## src/rtl/fp_div_pkg.sv

```systemverilog
// Shared types and sizes for the FP32 mantissa divider.
// Widths: QW quotient bits, MW mantissa bits with hidden bit, EXPW exponent bits.
package fp_div_pkg;
  localparam int QW   = 26;
  localparam int MW   = 24;
  localparam int EXPW = 10;

  typedef enum logic [1:0] {
    IDLE,
    CALC,
    DONE
  } div_state_t;

  typedef logic [MW:0] rem_t;
endpackage

```

## src/rtl/fp_div_step.sv

```systemverilog
// One combinational restoring-division step.
// next_rem is the remainder before the left shift.
module fp_div_step
  import fp_div_pkg::*;
(
  input  rem_t          rem,
  input  logic [MW-1:0] divisor,
  output logic          qbit,
  output rem_t          next_rem
);
  rem_t dv;

  assign dv       = {1'b0, divisor};
  assign qbit     = (rem >= dv);
  assign next_rem = qbit ? (rem - dv) : rem;
endmodule

```

## src/rtl/fp_div_mantissa_iter.sv

```systemverilog
// Iterative restoring mantissa divider, one quotient bit per cycle.
// FP_DIV_RADIX4_EN chains two steps per cycle for half the latency.
module fp_div_mantissa_iter
  import fp_div_pkg::*;
(
  input  logic            clk,
  input  logic            rst_n,
  input  logic            in_valid,
  output logic            in_ready,
  input  logic [MW-1:0]   dividend_mantissa_normalized,
  input  logic [MW-1:0]   divisor_mantissa_normalized,
  input  logic [7:0]      current_exponent,
  input  logic            result_sign,
  input  logic [4:0]      dividend_shift,
  input  logic [4:0]      divisor_shift,
  output logic            out_valid,
  input  logic            out_ready,
  output logic [QW-1:0]   quotient,
  output logic            sticky,
  output logic [EXPW-1:0] exp_out,
  output logic            sign_out,
  output logic            div_by_zero,
  output logic            zero_result
);
  localparam int CW = $clog2(QW);
`ifdef FP_DIV_RADIX4_EN
  localparam logic [CW-1:0] CNT_INIT = CW'(QW / 2 - 1);
`else
  localparam logic [CW-1:0] CNT_INIT = CW'(QW - 1);
`endif

  div_state_t    state, state_nx;
  rem_t          rem;
  rem_t          rem_last;
  logic [MW-1:0] dvs;
  logic [CW-1:0] cnt;
  logic [QW-1:0] q_nx;
  logic          accept;
  logic          dvs_zero;
  logic          dvd_zero;
  logic          qb0;
  rem_t          nr0;

  assign in_ready = (state == IDLE);
  assign out_valid = (state == DONE);
  assign accept   = in_valid && in_ready;
  assign dvs_zero = (divisor_mantissa_normalized == '0);
  assign dvd_zero = (dividend_mantissa_normalized == '0);

  fp_div_step u_step0 (
    .rem     (rem),
    .divisor (dvs),
    .qbit    (qb0),
    .next_rem(nr0)
  );

`ifdef FP_DIV_RADIX4_EN
  logic qb1;
  rem_t rem1;
  rem_t nr1;

  assign rem1 = rem_t'(nr0 << 1);

  fp_div_step u_step1 (
    .rem     (rem1),
    .divisor (dvs),
    .qbit    (qb1),
    .next_rem(nr1)
  );

  assign q_nx     = {quotient[QW-3:0], qb0, qb1};
  assign rem_last = nr1;
`else
  assign q_nx     = {quotient[QW-2:0], qb0};
  assign rem_last = nr0;
`endif

  always_ff @(posedge clk or negedge rst_n) begin
    if (!rst_n) state <= IDLE;
    else        state <= state_nx;
  end

  always_comb begin
    state_nx = state;
    unique case (state)
      IDLE: if (in_valid) state_nx = (dvs_zero || dvd_zero) ? DONE : CALC;
      CALC: if (cnt == '0) state_nx = DONE;
      DONE: if (out_ready) state_nx = IDLE;
      default: state_nx = IDLE;
    endcase
  end

  always_ff @(posedge clk or negedge rst_n) begin
    if (!rst_n) begin
      rem         <= '0;
      dvs         <= '0;
      cnt         <= '0;
      quotient    <= '0;
      sticky      <= 1'b0;
      exp_out     <= '0;
      sign_out    <= 1'b0;
      div_by_zero <= 1'b0;
      zero_result <= 1'b0;
    end else if (accept) begin
      rem         <= {1'b0, dividend_mantissa_normalized};
      dvs         <= divisor_mantissa_normalized;
      cnt         <= CNT_INIT;
      quotient    <= '0;
      sticky      <= 1'b0;
      exp_out     <= {2'b00, current_exponent}
                   - {5'b0, dividend_shift}
                   + {5'b0, divisor_shift};
      sign_out    <= result_sign;
      div_by_zero <= dvs_zero;
      zero_result <= !dvs_zero && dvd_zero;
    end else if (state == CALC) begin
      quotient <= q_nx;
      rem      <= rem_t'(rem_last << 1);
      cnt      <= cnt - 1'b1;
      if (cnt == '0) sticky <= (rem_last != '0);
    end
  end
endmodule

```

## config.mk

```make
export PLATFORM = ihp-sg13g2
export DESIGN_NAME = fp_div_mantissa_iter
export DESIGN_NICKNAME = d
export VERILOG_FILES = /design/src/rtl/fp_div_pkg.sv /design/src/rtl/fp_div_step.sv /design/src/rtl/fp_div_mantissa_iter.sv
export SDC_FILE = /design/constraint.sdc
export NUM_CORES = 1
export LEC_CHECK = 0
export BUFFER_PORTS_ARGS = -buffer_cell sg13g2_buf_2
export CORE_ASPECT_RATIO = 0.9
export CORE_MARGIN = 20
export CORE_UTILIZATION = 35
export DETAILED_ROUTE_END_ITERATION = 7
export SYNTH_ARGS = -nofsm -noshare
export SYNTH_HDL_FRONTEND = slang
export SYNTH_SLANG_ARGS = --single-unit
```

## constraint.sdc

```tcl
create_clock -name clk -period 5.5 [get_ports clk]
set_input_delay 0.275 -clock clk [delete_from_list [all_inputs] [get_ports clk]]
set_output_delay 0.275 -clock clk [all_outputs]
set_load 0.05 [all_outputs]
```

# == Word-level counts from Yosys, hierarchy flattened ==
# Cells that the tools add are included.
# classes
add_sub_neg,4
mul,0
n_div,0
order_cmp,1
n_eq_ne,5
shifts,0
muxes,15
bitwise_logic,0
reduce_logical,13
# ops
op,count
25-bit 2-to-1 mux,3
26-bit 2-to-1 mux,2
24-bit zero test,2
25-bit by 24-bit greater-or-equal comparator with 1-bit output,1
25-bit nonzero test,1
25-bit by 24-bit subtractor with 25-bit output,1
9-bit by 6-bit adder with 10-bit output,1
5-bit 2-to-1 mux,2
8-bit by 5-bit subtractor with 9-bit output,1
2-bit 2-to-1 mux,4
2-bit case mux with 3 select lines,1
5-bit zero test,1
"5-bit by 1-bit subtractor with 5-bit output, second input constant",1
"2-bit != test, second input constant",2
2-bit nonzero test,2
1-bit 2-to-1 mux,3
3-bit AND reduction,1
"2-bit by 1-bit == test with 1-bit output, second input constant",1
"2-bit == test, second input constant",1
1-bit logical AND,2
2-bit zero test,1
"2-bit by 1-bit != test with 1-bit output, second input constant",1
2-bit AND reduction,1
1-bit zero test,1
1-bit logical OR,1
# totals
ff_bits,96
latch_bits,0
mem_bits_rw,0
mem_bits_ro,0
input_bits,71
elab_cells,48
n_memories,0

# == Depth between registers and ports, before layout ==
# Gate-level depths: netlist of the first run.
# depth
depth_word,6
ltp_mapped,17

# == Hierarchy ==
# Synthesis of the first run repeated with hierarchy kept, for this count alone.
# hier_totals
cells_unflattened,727
area_unflattened_um2,11001.4
# by_module_without_submodules
module,instances,cells_per_inst,area_per_inst_um2,seq_area_each_um2
fp_div_mantissa_iter,1,492,8526.7,4702.9
fp_div_step,1,235,2474.7,0.0

# == Least setup slack after synthesis of the first run ==
# No wires, ideal clock.
# synth_timing
kind,flip-flop to flip-flop
from,register rem[0]
to,register sticky
arrival_time_ps,1993
t_required_ps,5346
slack_ps,3354
path_stages_with_launch,16
path_buffers,3
cell_sequence,dfrbpq_1 > buf_16 > nand2b_2 > a221oi_1 > or3_1 > buf_8 > a22oi_1 > a221oi_1 > or2_1 > buf_8 > nor4_1 > nor4_2 > nand3_1 > nor4_2 > and4_1 > a221oi_1
# synth_via
elab_chain_cells,6
elab_cells_between_ends,7
classes_between,add/sub (1); order compare (1); mux (4); reduce/logical (1)
# synth_rtl
element,line_no,rtl
start: declaration,fp_div_mantissa_iter.sv:33,rem_t rem;
start signal: assignment,fp_div_mantissa_iter.sv:105,"rem <= {1'b0, dividend_mantissa_normalized};"
start signal: assignment,fp_div_mantissa_iter.sv:118,rem <= rem_t'(rem_last << 1);
25-bit by 24-bit subtractor with 25-bit output or 25-bit by 24-bit greater-or-equal comparator with 1-bit output (tied branches),"fp_div_step.sv:15, fp_div_step.sv:14",
25-bit 2-to-1 mux (*),fp_div_step.sv:15,assign next_rem = qbit ? (rem - dv) : rem;
25-bit nonzero test (*),fp_div_mantissa_iter.sv:120,if (cnt == '0) sticky <= (rem_last != '0);
1-bit 2-to-1 mux (*),fp_div_mantissa_iter.sv:120,
1-bit 2-to-1 mux (*),fp_div_mantissa_iter.sv:116,end else if (state == CALC) begin
1-bit 2-to-1 mux (*),fp_div_mantissa_iter.sv:104,end else if (accept) begin
end signal: assignment,fp_div_mantissa_iter.sv:120,
end: declaration,fp_div_mantissa_iter.sv:19,"output logic sticky,"
# Mark *: on every way between the ends. The rest lies on a longest branch, timed or not. The select of a mux whose other input is x is not followed.
# A chain may end at the register's enable or synchronous reset.

# == Final worst setup path of the first run ==
# layout_timing
from,register rem[13]
to,register sticky
# Same word-level chain as after synthesis.

==> out/metrics.cfg, run 1 <==
[pwr]
power.density_nw_per_um2 = 325
leakage_nw = 1480
vdd_drop_max_v = 0.0129
power_w = 0.00479

[timing]
final.min_clock_period_ns = 2.83
rsz0062_at_grt = no
slew-limit-headroom = 0.841
setup_viol = 0
fin_ws_ns = 2.67
fmax_mhz = 354
finClkSkew_ns = 0.00577
drv_fanout = 1
tightest_slew_ns = 0.398
post-route-period-util = 0.514
fin_tns_setup_ns = 0
hold_viol_final = 0
finalMaxSlewViolations = 0

[floorplan]
start_util = 0.359
ioPinCount = 113
coreArea_um2 = 37400
die_h_um = 226
n_tap_cell = 0
die_x_um = 246
die_area_um2 = 55600
rows = 48

[setup_path]
cp_data_required_time_ns = 5.67
rr_worst_depth = 15
crit_arrival_ns = 2.99
timing.rr.start = rem[13]
critical_path.startpoint_type = register
r2r-end = sticky
cp-end-kind = register
crit_type = reg -> reg
r2r_slack_ns = 2.67
endpoint = sticky
critical_path.startpoint = rem[13]
critPathMaxFanout = 8

[detailed_routing]
drtAntennaViolNets = 0
drc = 0
vias_per_cell = 6.76
routed-wl-metal3_mm = 15.4
metal2Wirelength_mm = 15.3
avgRoutedWirePerCell_um = 29.5
vias = 7306
firstDrtPassIters = 5
wl_mm = 31.9
dr.first_iter.drc_count = 338
wl_metal4_mm = 1.12

[cells_and_area]
antenna_cells = 0
areaGrowthSynthToFinish_pct = 9.74
final_area_um2 = 14700
fillers = 2429
nets = 1154
drive_gt1_frac = 0.143

[global_route]
grt_max_degree = 17
grt_pass1_vias = 7410
grt.total_usage = 0.0758
grt.overflow.total = 0
antenna_found_initial = 0
grt_pass1_wl_mm = 49.1

[logic_synthesis]
synthTopCellsByArea = dfrbpq_1, o21ai_1, nand2_1, xnor2_1, nand3_1
synth-seq-cells = 96
yosysWarnings = 1
synth_top_area_frac = 0.351
synth_area_um2 = 13400
yosysTopAreaCell = dfrbpq_1
synth.avg_cell_area_um2 = 13.8
synth.net_count = 1042
synthCells = 971
yosysSeqAreaShare = 0.351
post_synth_num_cell_types = 42

[clock_tree]
cts_buffer_depth = 2
clock-sinks = 96
ctsHoldBuffers = 0
clk_latency_ns = 0.30
cts_inserted_buffers = 17
clkTransAtPathRegs_ns = 0.03
cts_root_buffer = buf_8
htree_levels = 4
cts_resized = 0
cts_setup_buffers = 0
cts_tree = built

[placed_design]
post-place-ws_ns = 2.75
place_area_um2 = 14000
gp_congestion = 0.553
dpl.hpwl_mm = 26.3
numPortBuffers = 112

[status]
violations = max-fanout violations
status = finished, violations left

[worst_hold_path]
hold_class = in -> reg

[flow_run]
cap_violations = 0

[per-stage QoR]
step / utilization / instances / hold WS, ns
floorplan: - / 971 / 0.286
global placement: 0.374 / 1064 / 0.273
detailed placement: 0.374 / 1064 / 0.276
CTS: 0.394 / 1081 / 0.125
global route: 0.394 / 1081 / 0.127
finish: 0.394 / 1081 / 0.142
[report_power, final]
group	switching, W	internal, W	total, W
registers	0.000226	0.00135	0.00157
clock network	0.000216	0.000435	0.000652
logic	0.00158	0.000987	0.00256
[final cells by class]
type / count / area (µm²) / area share
inverters: 73 / 401 / 0.0272
clock buffers: 17 / 749 / 0.0509
multi-input cells: 713 / 7340 / 0.499
repair buffers: 182 / 1520 / 0.104
flip-flops and latches: 96 / 4700 / 0.319
[placed cells by master (no fill, tap or decap), types with 9 or more instances in the layout]
master,netlist,final
nor4_1,27,27
nand4_1,24,24
a21oi_1,37,37
nand2_1,84,84
a22oi_1,33,33
dfrbpq_1,96,96
nor3_1,27,27
nand3_1,59,59
xor2_1,16,16
buf_16,2,16
and2_1,9,9
or2_1,12,12
nor2b_1,28,28
mux2_1,23,23
xnor2_1,42,42
buf_1,53,70
o21ai_1,119,119
buf_2,17,112
a221oi_1,26,26
nor2_1,50,50
inv_1,71,71
nand2b_1,42,42
[routing by layer]
layer   track usage  share of wire  up-vias
Metal1            -              -     3665
Metal2        0.175           0.48     3441
Metal3        0.132           0.48      198
Metal4            0          0.035        2
Metal5            0        0.00069        -
[critical path: stages, from the launching register on]
cell and delay, ns:
dfrbpq_1 0.22, buf_1 0.18, nor2b_1 0.27, nor3_1 0.12, nand4_1 0.07, o21ai_1 0.13, nor3_2 0.23, a21o_2 0.23
buf_1 0.19, buf_1 0.16, o21ai_1 0.09, a221oi_1 0.17, nand4_1 0.18, nor4_1 0.20, and4_1 0.20, a221oi_1 0.04
[registers in the layout, indices dropped and copies added, names as in the netlist]
| signal | flops |
|---|---|
| rem | 25 |
| cnt | 5 |
| exp_out | 10 |
| sign_out | 1 |
| div_by_zero | 1 |
| quotient | 26 |
| dvs | 24 |
| state | 2 |
| sticky | 1 |
| zero_result | 1 |
[worst min path at each step]
stage | start | depth (start not counted) | slack (ns) | to
final | divisor_mantissa_normalized[6] | 3 | 0.14 | dvs[6]
after detailed placement | exp_out[0] | 2 | 0.28 | exp_out[0]
after floorplan | cnt[2] | 2 | 0.29 | cnt[2]
after global routing | divisor_mantissa_normalized[20] | 3 | 0.13 | dvs[20]
after global placement | exp_out[1] | 2 | 0.27 | exp_out[1]
after CTS | in_valid | 2 | 0.13 | sticky
[synthesized netlist by cell type, drive strengths merged]
master  instances
o21ai         119
nand3          59
nor2b          31
a21oi          39
nor3           30
nand2b         43
or3             4
buf            89
nand4          24
or2            12
and2            9
a21o            9
and3            2
nand3b          7
a221oi         26
xor2           16
nand2          85
and4            5
mux2           27
a22oi          33
nor4           29
inv            73
dfrbpq         96
or4            11
xnor2          42
nor2           51
[cell families after synthesis]
group,synth area share
mux,0.0371
buf+inv,0.102
flops,0.351
compound gates,0.171
xor+xnor,0.0628
simple gates,0.276
(Power assumes the default switching activity.)
==> run 2: changes to the inputs <==
==> constraint.sdc (replaced) <==
create_clock -name clk -period 2.9 [get_ports clk]
set_input_delay 0.145 -clock clk [delete_from_list [all_inputs] [get_ports clk]]
set_output_delay 0.145 -clock clk [all_outputs]
set_load 0.05 [all_outputs]
==> run 2 against run 1 <==
- the run still ends with max-fanout violations unresolved
- combinational power rose by 91%
- count of clock-buffer cells in the layout did not move
- worst hold slack worse by 0.12 ns
- total power rose by 91%
- final cell count is 1.3% higher
- fmax rose by 5.7%
- via count decreased by 1.2%
- utilization grew 0.53 points
- worst setup slack worse by 2.4 ns
- clock power is 89% higher
- flip-flop and latch count stayed put
- global-route usage is essentially flat
- critical endpoint unchanged
- largest power group unchanged
==> out/metrics.cfg, run 2 (same netlist as run 1, synthesis figures left out) <==
[status]
status = finished, violations left
violations = max-fanout violations

[cells_and_area]
layout_commonest_cell = o21ai_1
drive_gt1_frac = 0.144  ; +0.000906
reg_top3 = quotient x26, rem x25, dvs x24
areaGrowthSynthToFinish_pct = 11.2
layout_common_cells = o21ai_1, buf_2, dfrbpq_1
final_cells = 1095  ; +1.3%
largest_register = quotient
nets = 1168  ; +1.2%
largest_register_ffs = 26  ; unchanged
antenna_cells = 0  ; unchanged

[setup_path]
r2r_slack_ns = 0.22  ; -2.45 ns
crit_type = reg -> reg
critical_path.startpoint_type = register
cp_data_required_time_ns = 3.07  ; -2.60 ns
slowest_stage = a21o_2
cp_cell_sequence = buf_1 > nor2b_1 > a21o_1 > nor3_2 > o21ai_1 > nor3_2 > a21o_2 > buf_1 > o21ai_1 > a221oi_1 > nand4_1 > nor4_1 > and4_1 > a221oi_1
critPathMaxFanout = 8  ; unchanged
cp-end-kind = register
crit_arrival_ns = 2.84  ; -0.15 ns
cpPeakStageDelay_ns = 0.25  ; -0.02 ns

[floorplan]
rows = 48  ; unchanged
ioPinCount = 113  ; unchanged
start_util = 0.359  ; unchanged
coreArea_um2 = 37400  ; unchanged
die_x_um = 246  ; unchanged
die_area_um2 = 55600  ; unchanged
die_h_um = 226  ; unchanged
n_tap_cell = 0  ; unchanged

[placed_design]
dpl.hpwl_mm = 26.6  ; +1.0%
gp_congestion = 0.555  ; +0.22%
numPortBuffers = 112  ; unchanged
placed_cells = 1065  ; +0.094%

[detailed_routing]
dr.first_iter.drc_count = 340  ; +0.59%
drc = 0  ; unchanged
drtAntennaViolNets = 0  ; unchanged
routed-wl-metal3_mm = 15.6  ; +1.1%
vias = 7217  ; -1.2%
dr.max_layer_used = Metal4
vias_per_cell = 6.59  ; -2.5%
avgRoutedWirePerCell_um = 29.5  ; about the same
wl_metal4_mm = 1.07  ; -4.8%
metal2Wirelength_mm = 15.6  ; +2.0%
firstDrtPassIters = 4  ; -1
wl_mm = 32.3  ; +1.3%

[global_route]
grt_max_degree = 17  ; unchanged
grt.overflow.total = 0  ; unchanged
grt_pass1_wl_mm = 48.8  ; -0.47%
antenna_found_initial = 0  ; unchanged
grt.total_usage = 0.0758  ; about the same
grt_pass1_vias = 7384  ; -0.35%

[worst_hold_path]
hold_class = in -> reg

[clock_tree]
clkTransAtPathRegs_ns = 0.03  ; about the same
cts_inserted_buffers = 17  ; unchanged
cts_root_buffer = buf_8
cts_buffer_depth = 2  ; unchanged
clock-sinks = 96  ; unchanged
clk_latency_ns = 0.30  ; about the same
cts_tree = built
htree_levels = 4  ; unchanged

[pwr]
vdd_drop_max_v = 0.0241  ; +87%
power.density_nw_per_um2 = 612  ; +88%
leakage_nw = 1480  ; about the same

[flow_run]
cap_violations = 0  ; unchanged

[timing]
fmax_mhz = 374  ; +5.7%
rsz0062_at_grt = no
post-route-period-util = 0.923  ; +0.409
tightest_slew_ns = 0.409  ; +0.0109 ns
slew-limit-headroom = 0.837  ; -0.00434
hold_viol_final = 0  ; unchanged
finalMaxSlewViolations = 0  ; unchanged
drv_fanout = 1  ; unchanged
final.min_clock_period_ns = 2.68  ; -0.151 ns
fin_tns_setup_ns = 0  ; unchanged
setup_viol = 0  ; unchanged
finClkSkew_ns = 0.00757  ; +0.00180 ns

-- run 2: changes by cell type in the layout (fill, tap and decap cells not counted) --
cell | previous run | this run
buf_2 | 112 | 115
dlygate4sd3_1 | 0 | 10
buf_1 | 70 | 71
-- run 2: critical path, delay by kind of cell (launching register included) --
| family | cells | cell delay, ns |
|---|---|---|
| AOI/OAI and AO/OA | 6 | 0.96 |
| and+or+nand+nor | 6 | 1.07 |
| buffers and inverters | 2 | 0.31 |
| DFF | 1 | 0.19 |
-- run 2: final cells by class --
type	instances	area (µm²)
clock buffer	17	749
fill	2373	22400
inverter	73	401
multi-input combinational	713	7340
sequential	96	4700
timing repair buffer	196	1720
-- run 2: where the power goes --
| group | internal (W) | total [W] | switching [W] |
|---|---|---|---|
| Sequential | 0.00256 | 0.00301 | 0.000451 |
| Clock | 0.000826 | 0.00123 | 0.000404 |
| Combinational | 0.00191 | 0.00490 | 0.00299 |
-- run 2: path summary, 6_finish.rpt --
path,from,cells after the start,end
min in group asynchronous,rst_n,1,quotient[9]
max,rem[14],14,sticky
min reg2reg,exp_out[3],2,exp_out[3]
min,divisor_mantissa_normalized[19],3,dvs[19]
max reg2reg,rem[14],14,sticky
max in group asynchronous,rst_n,4,dvs[20]
-- run 2: metrics by stage --
step           power (W)  cell area (µm²)  hold WS [ns]  utilization  setup slack [ns]
5_1_grt          0.00972            14900        0.0143        0.399            0.0346
6_report         0.00914            14900        0.0245        0.399             0.225
3_5_place_dp     0.00778            14000         0.277        0.374             0.232
2_1_floorplan    0.00691            13400         0.226            -             0.754
4_1_cts          0.00905            14800     0.0000219        0.397             0.220
3_3_place_gp     0.00773            14000         0.274        0.374             0.308
-- run 2: per-layer routing --
metal,global-route usage,up-vias
Metal5,0,-
Metal4,0.00102,0
Metal3,0.133,185
Metal2,0.174,3336
Metal1,-,3696
-- run 2: what timing repair did --
action,4_1_cts,5_1_grt
hold buffers,6,4
setup endpoints to repair,0,1
setup buffers,0,3
hold endpoints to repair,6,4
gates resized for setup,0,1
==> run 3: changes to the inputs <==
--- a/config.mk
+++ b/config.mk
@@ -10,6 +10,7 @@
 export CORE_MARGIN = 20
 export CORE_UTILIZATION = 35
 export DETAILED_ROUTE_END_ITERATION = 7
+export SETUP_SLACK_MARGIN = 0.3
 export SYNTH_ARGS = -nofsm -noshare
 export SYNTH_HDL_FRONTEND = slang
 export SYNTH_SLANG_ARGS = --single-unit
==> run 3 against run 2 <==
- the flow still finishes with violations (max-fanout violations)
- non-clock buffer count rose by 33
- largest cell class unchanged
- global-route usage barely moved
- count of clock-buffer cells in the layout unchanged
- clock power barely moved
- final cell count rose by 3.0%
- design area is 2.5% higher
- register-to-register slack gained 0.18 ns
- worst setup slack better by 0.18 ns
- fmax is 7.4% higher
==> out/metrics.cfg, run 3 (same netlist as run 1, synthesis figures left out) <==
[timing]
rsz0062_at_grt = no
hold_viol_final = 0  ; unchanged
fin_tns_setup_ns = 0  ; unchanged
post-route-period-util = 0.859  ; -0.0636
final.min_clock_period_ns = 2.49  ; -0.184 ns
setup_viol = 0  ; unchanged
finClkSkew_ns = 0.0109  ; +0.00337 ns
finalMaxSlewViolations = 0  ; unchanged
slew-limit-headroom = 0.838  ; +0.00113
drv_fanout = 1  ; unchanged
fmax_mhz = 401  ; +7.4%
tightest_slew_ns = 0.406  ; -0.00284 ns

[clock_tree]
clk_latency_ns = 0.31  ; about the same
clkTransAtPathRegs_ns = 0.03  ; about the same
clock-sinks = 96  ; unchanged
htree_levels = 4  ; unchanged
cts_root_buffer = buf_8
cts_tree = built
cts_buffer_depth = 2  ; unchanged
cts_inserted_buffers = 17  ; unchanged

[floorplan]
n_tap_cell = 0  ; unchanged
start_util = 0.359  ; unchanged
coreArea_um2 = 37400  ; unchanged
die_h_um = 226  ; unchanged
die_x_um = 246  ; unchanged
ioPinCount = 113  ; unchanged
die_area_um2 = 55600  ; unchanged
rows = 48  ; unchanged

[cells_and_area]
largest_register = quotient
fillers = 2359  ; -0.59%
final_area_um2 = 15300  ; +2.5%
layout_common_cells = buf_2, o21ai_1, buf_1
final_cells = 1128  ; +3.0%
areaGrowthSynthToFinish_pct = 14.0
largest_register_ffs = 26  ; unchanged
reg_top3 = quotient x26, rem x25, dvs x24
drive_gt1_frac = 0.168  ; +0.0241
layout_commonest_cell = buf_2
antenna_cells = 0  ; unchanged
nets = 1201  ; +2.8%

[global_route]
grt_pass1_vias = 7396  ; +0.16%
antenna_found_initial = 0  ; unchanged
grt_pass1_wl_mm = 49.0  ; +0.22%
grt.total_usage = 0.0759  ; +0.000120
grt_max_degree = 17  ; unchanged
grt.overflow.total = 0  ; unchanged

[placed_design]
dpl.hpwl_mm = 26.6  ; unchanged
numPortBuffers = 112  ; unchanged
placed_cells = 1065  ; unchanged
place_area_um2 = 14000  ; unchanged
gp_congestion = 0.555  ; unchanged

[detailed_routing]
dr.max_layer_used = Metal5
wl_mm = 33.0  ; +2.2%
firstDrtPassIters = 5  ; +1
avgRoutedWirePerCell_um = 29.2  ; -0.82%
drc = 0  ; unchanged
drtAntennaViolNets = 0  ; unchanged
vias = 7407  ; +2.6%
metal2Wirelength_mm = 15.9  ; +2.2%
wl_metal4_mm = 1.34  ; +25%
routed-wl-metal3_mm = 15.7  ; +0.30%
vias_per_cell = 6.57  ; -0.37%
dr.first_iter.drc_count = 403  ; +19%

[flow_run]
cap_violations = 0  ; unchanged

[status]
status = finished, violations left
violations = max-fanout violations

[pwr]
leakage_nw = 1460  ; -1.3%
power.density_nw_per_um2 = 620  ; +1.2%
vdd_drop_max_v = 0.0245  ; +1.8%

[setup_path]
critical_path.startpoint_type = register
critPathMaxFanout = 7  ; -1
crit_type = reg -> reg
crit_arrival_ns = 2.66  ; -0.18 ns
cp-end-kind = register
cp_data_required_time_ns = 3.06  ; about the same

[worst_hold_path]
hold_class = in -> reg

-- run 3: cell count changes in the layout (fill, tap and decap cells not counted), sizes merged --
cell  delta
buf     +33
-- run 3: worst max-delay path, stage by stage (launching register included) --
cell      delay [ns]
dfrbpq_1        0.24
nor2b_2         0.18
a21o_1          0.16
nand2_1         0.08
a221oi_1        0.27
o21ai_1         0.16
buf_1           0.12
a21oi_2         0.08
buf_2           0.16
o21ai_1         0.08
a221oi_1        0.20
nand4_1         0.21
nor4_2          0.16
and4_1          0.21
a221oi_1        0.05
-- run 3: path summary, 6_finish.rpt --
| kind | slack, ns | cells past startpoint | to | start |
|---|---|---|---|---|
| max | 0.41 | 14 | sticky | rem[21] |
| min | 0.02 | 3 | dvs[19] | divisor_mantissa_normalized[19] |
| max reg2reg | 0.41 | 14 | sticky | rem[21] |
| min reg2reg | 0.28 | 2 | exp_out[3] | exp_out[3] |
| max in group asynchronous | 1.99 | 4 | dvs[20] | rst_n |
| min in group asynchronous | 0.06 | 1 | quotient[9] | rst_n |
-- run 3: what timing repair did --
action	in CTS	in global routing
hold endpoints to repair	6	4
pin swaps	3	22
gates resized for setup	1	31
endpoints found under the setup margin	1	1
hold buffers	6	4
setup buffers	4	32
-- run 3: power by group --
| part | internal, W | switching, W |
|---|---|---|
| combinational | 0.00211 | 0.00311 |
| sequential | 0.00257 | 0.000457 |
| clock | 0.000826 | 0.000404 |
-- run 3: metrics by stage --
stage	utilization	hold WS [ns]	setup slack [ns]	total power [W]
detailed placement	0.374	0.277	0.232	0.00778
CTS	0.398	0.0000219	0.317	0.00907
global route	0.409	0.0147	0.237	0.0101
floorplan	-	0.226	0.754	0.00691
global placement	0.374	0.274	0.308	0.00773
finish	0.409	0.0221	0.409	0.00948
-- run 3: routing by layer --
layer | vias to the layer above | track usage
Metal4 | 6 | 0.00102
Metal3 | 227 | 0.133
Metal5 | - | 0
Metal1 | 3762 | -
Metal2 | 3412 | 0.174
-- run 3: cell type report --
class | instances | area (µm²) | area share
Clock buffer | 17 | 749 | 0.0490
Inverter | 73 | 401 | 0.0262
Multi-Input combinational cell | 713 | 7450 | 0.487
Sequential cell | 96 | 4720 | 0.309
Timing Repair Buffer | 229 | 1970 | 0.129
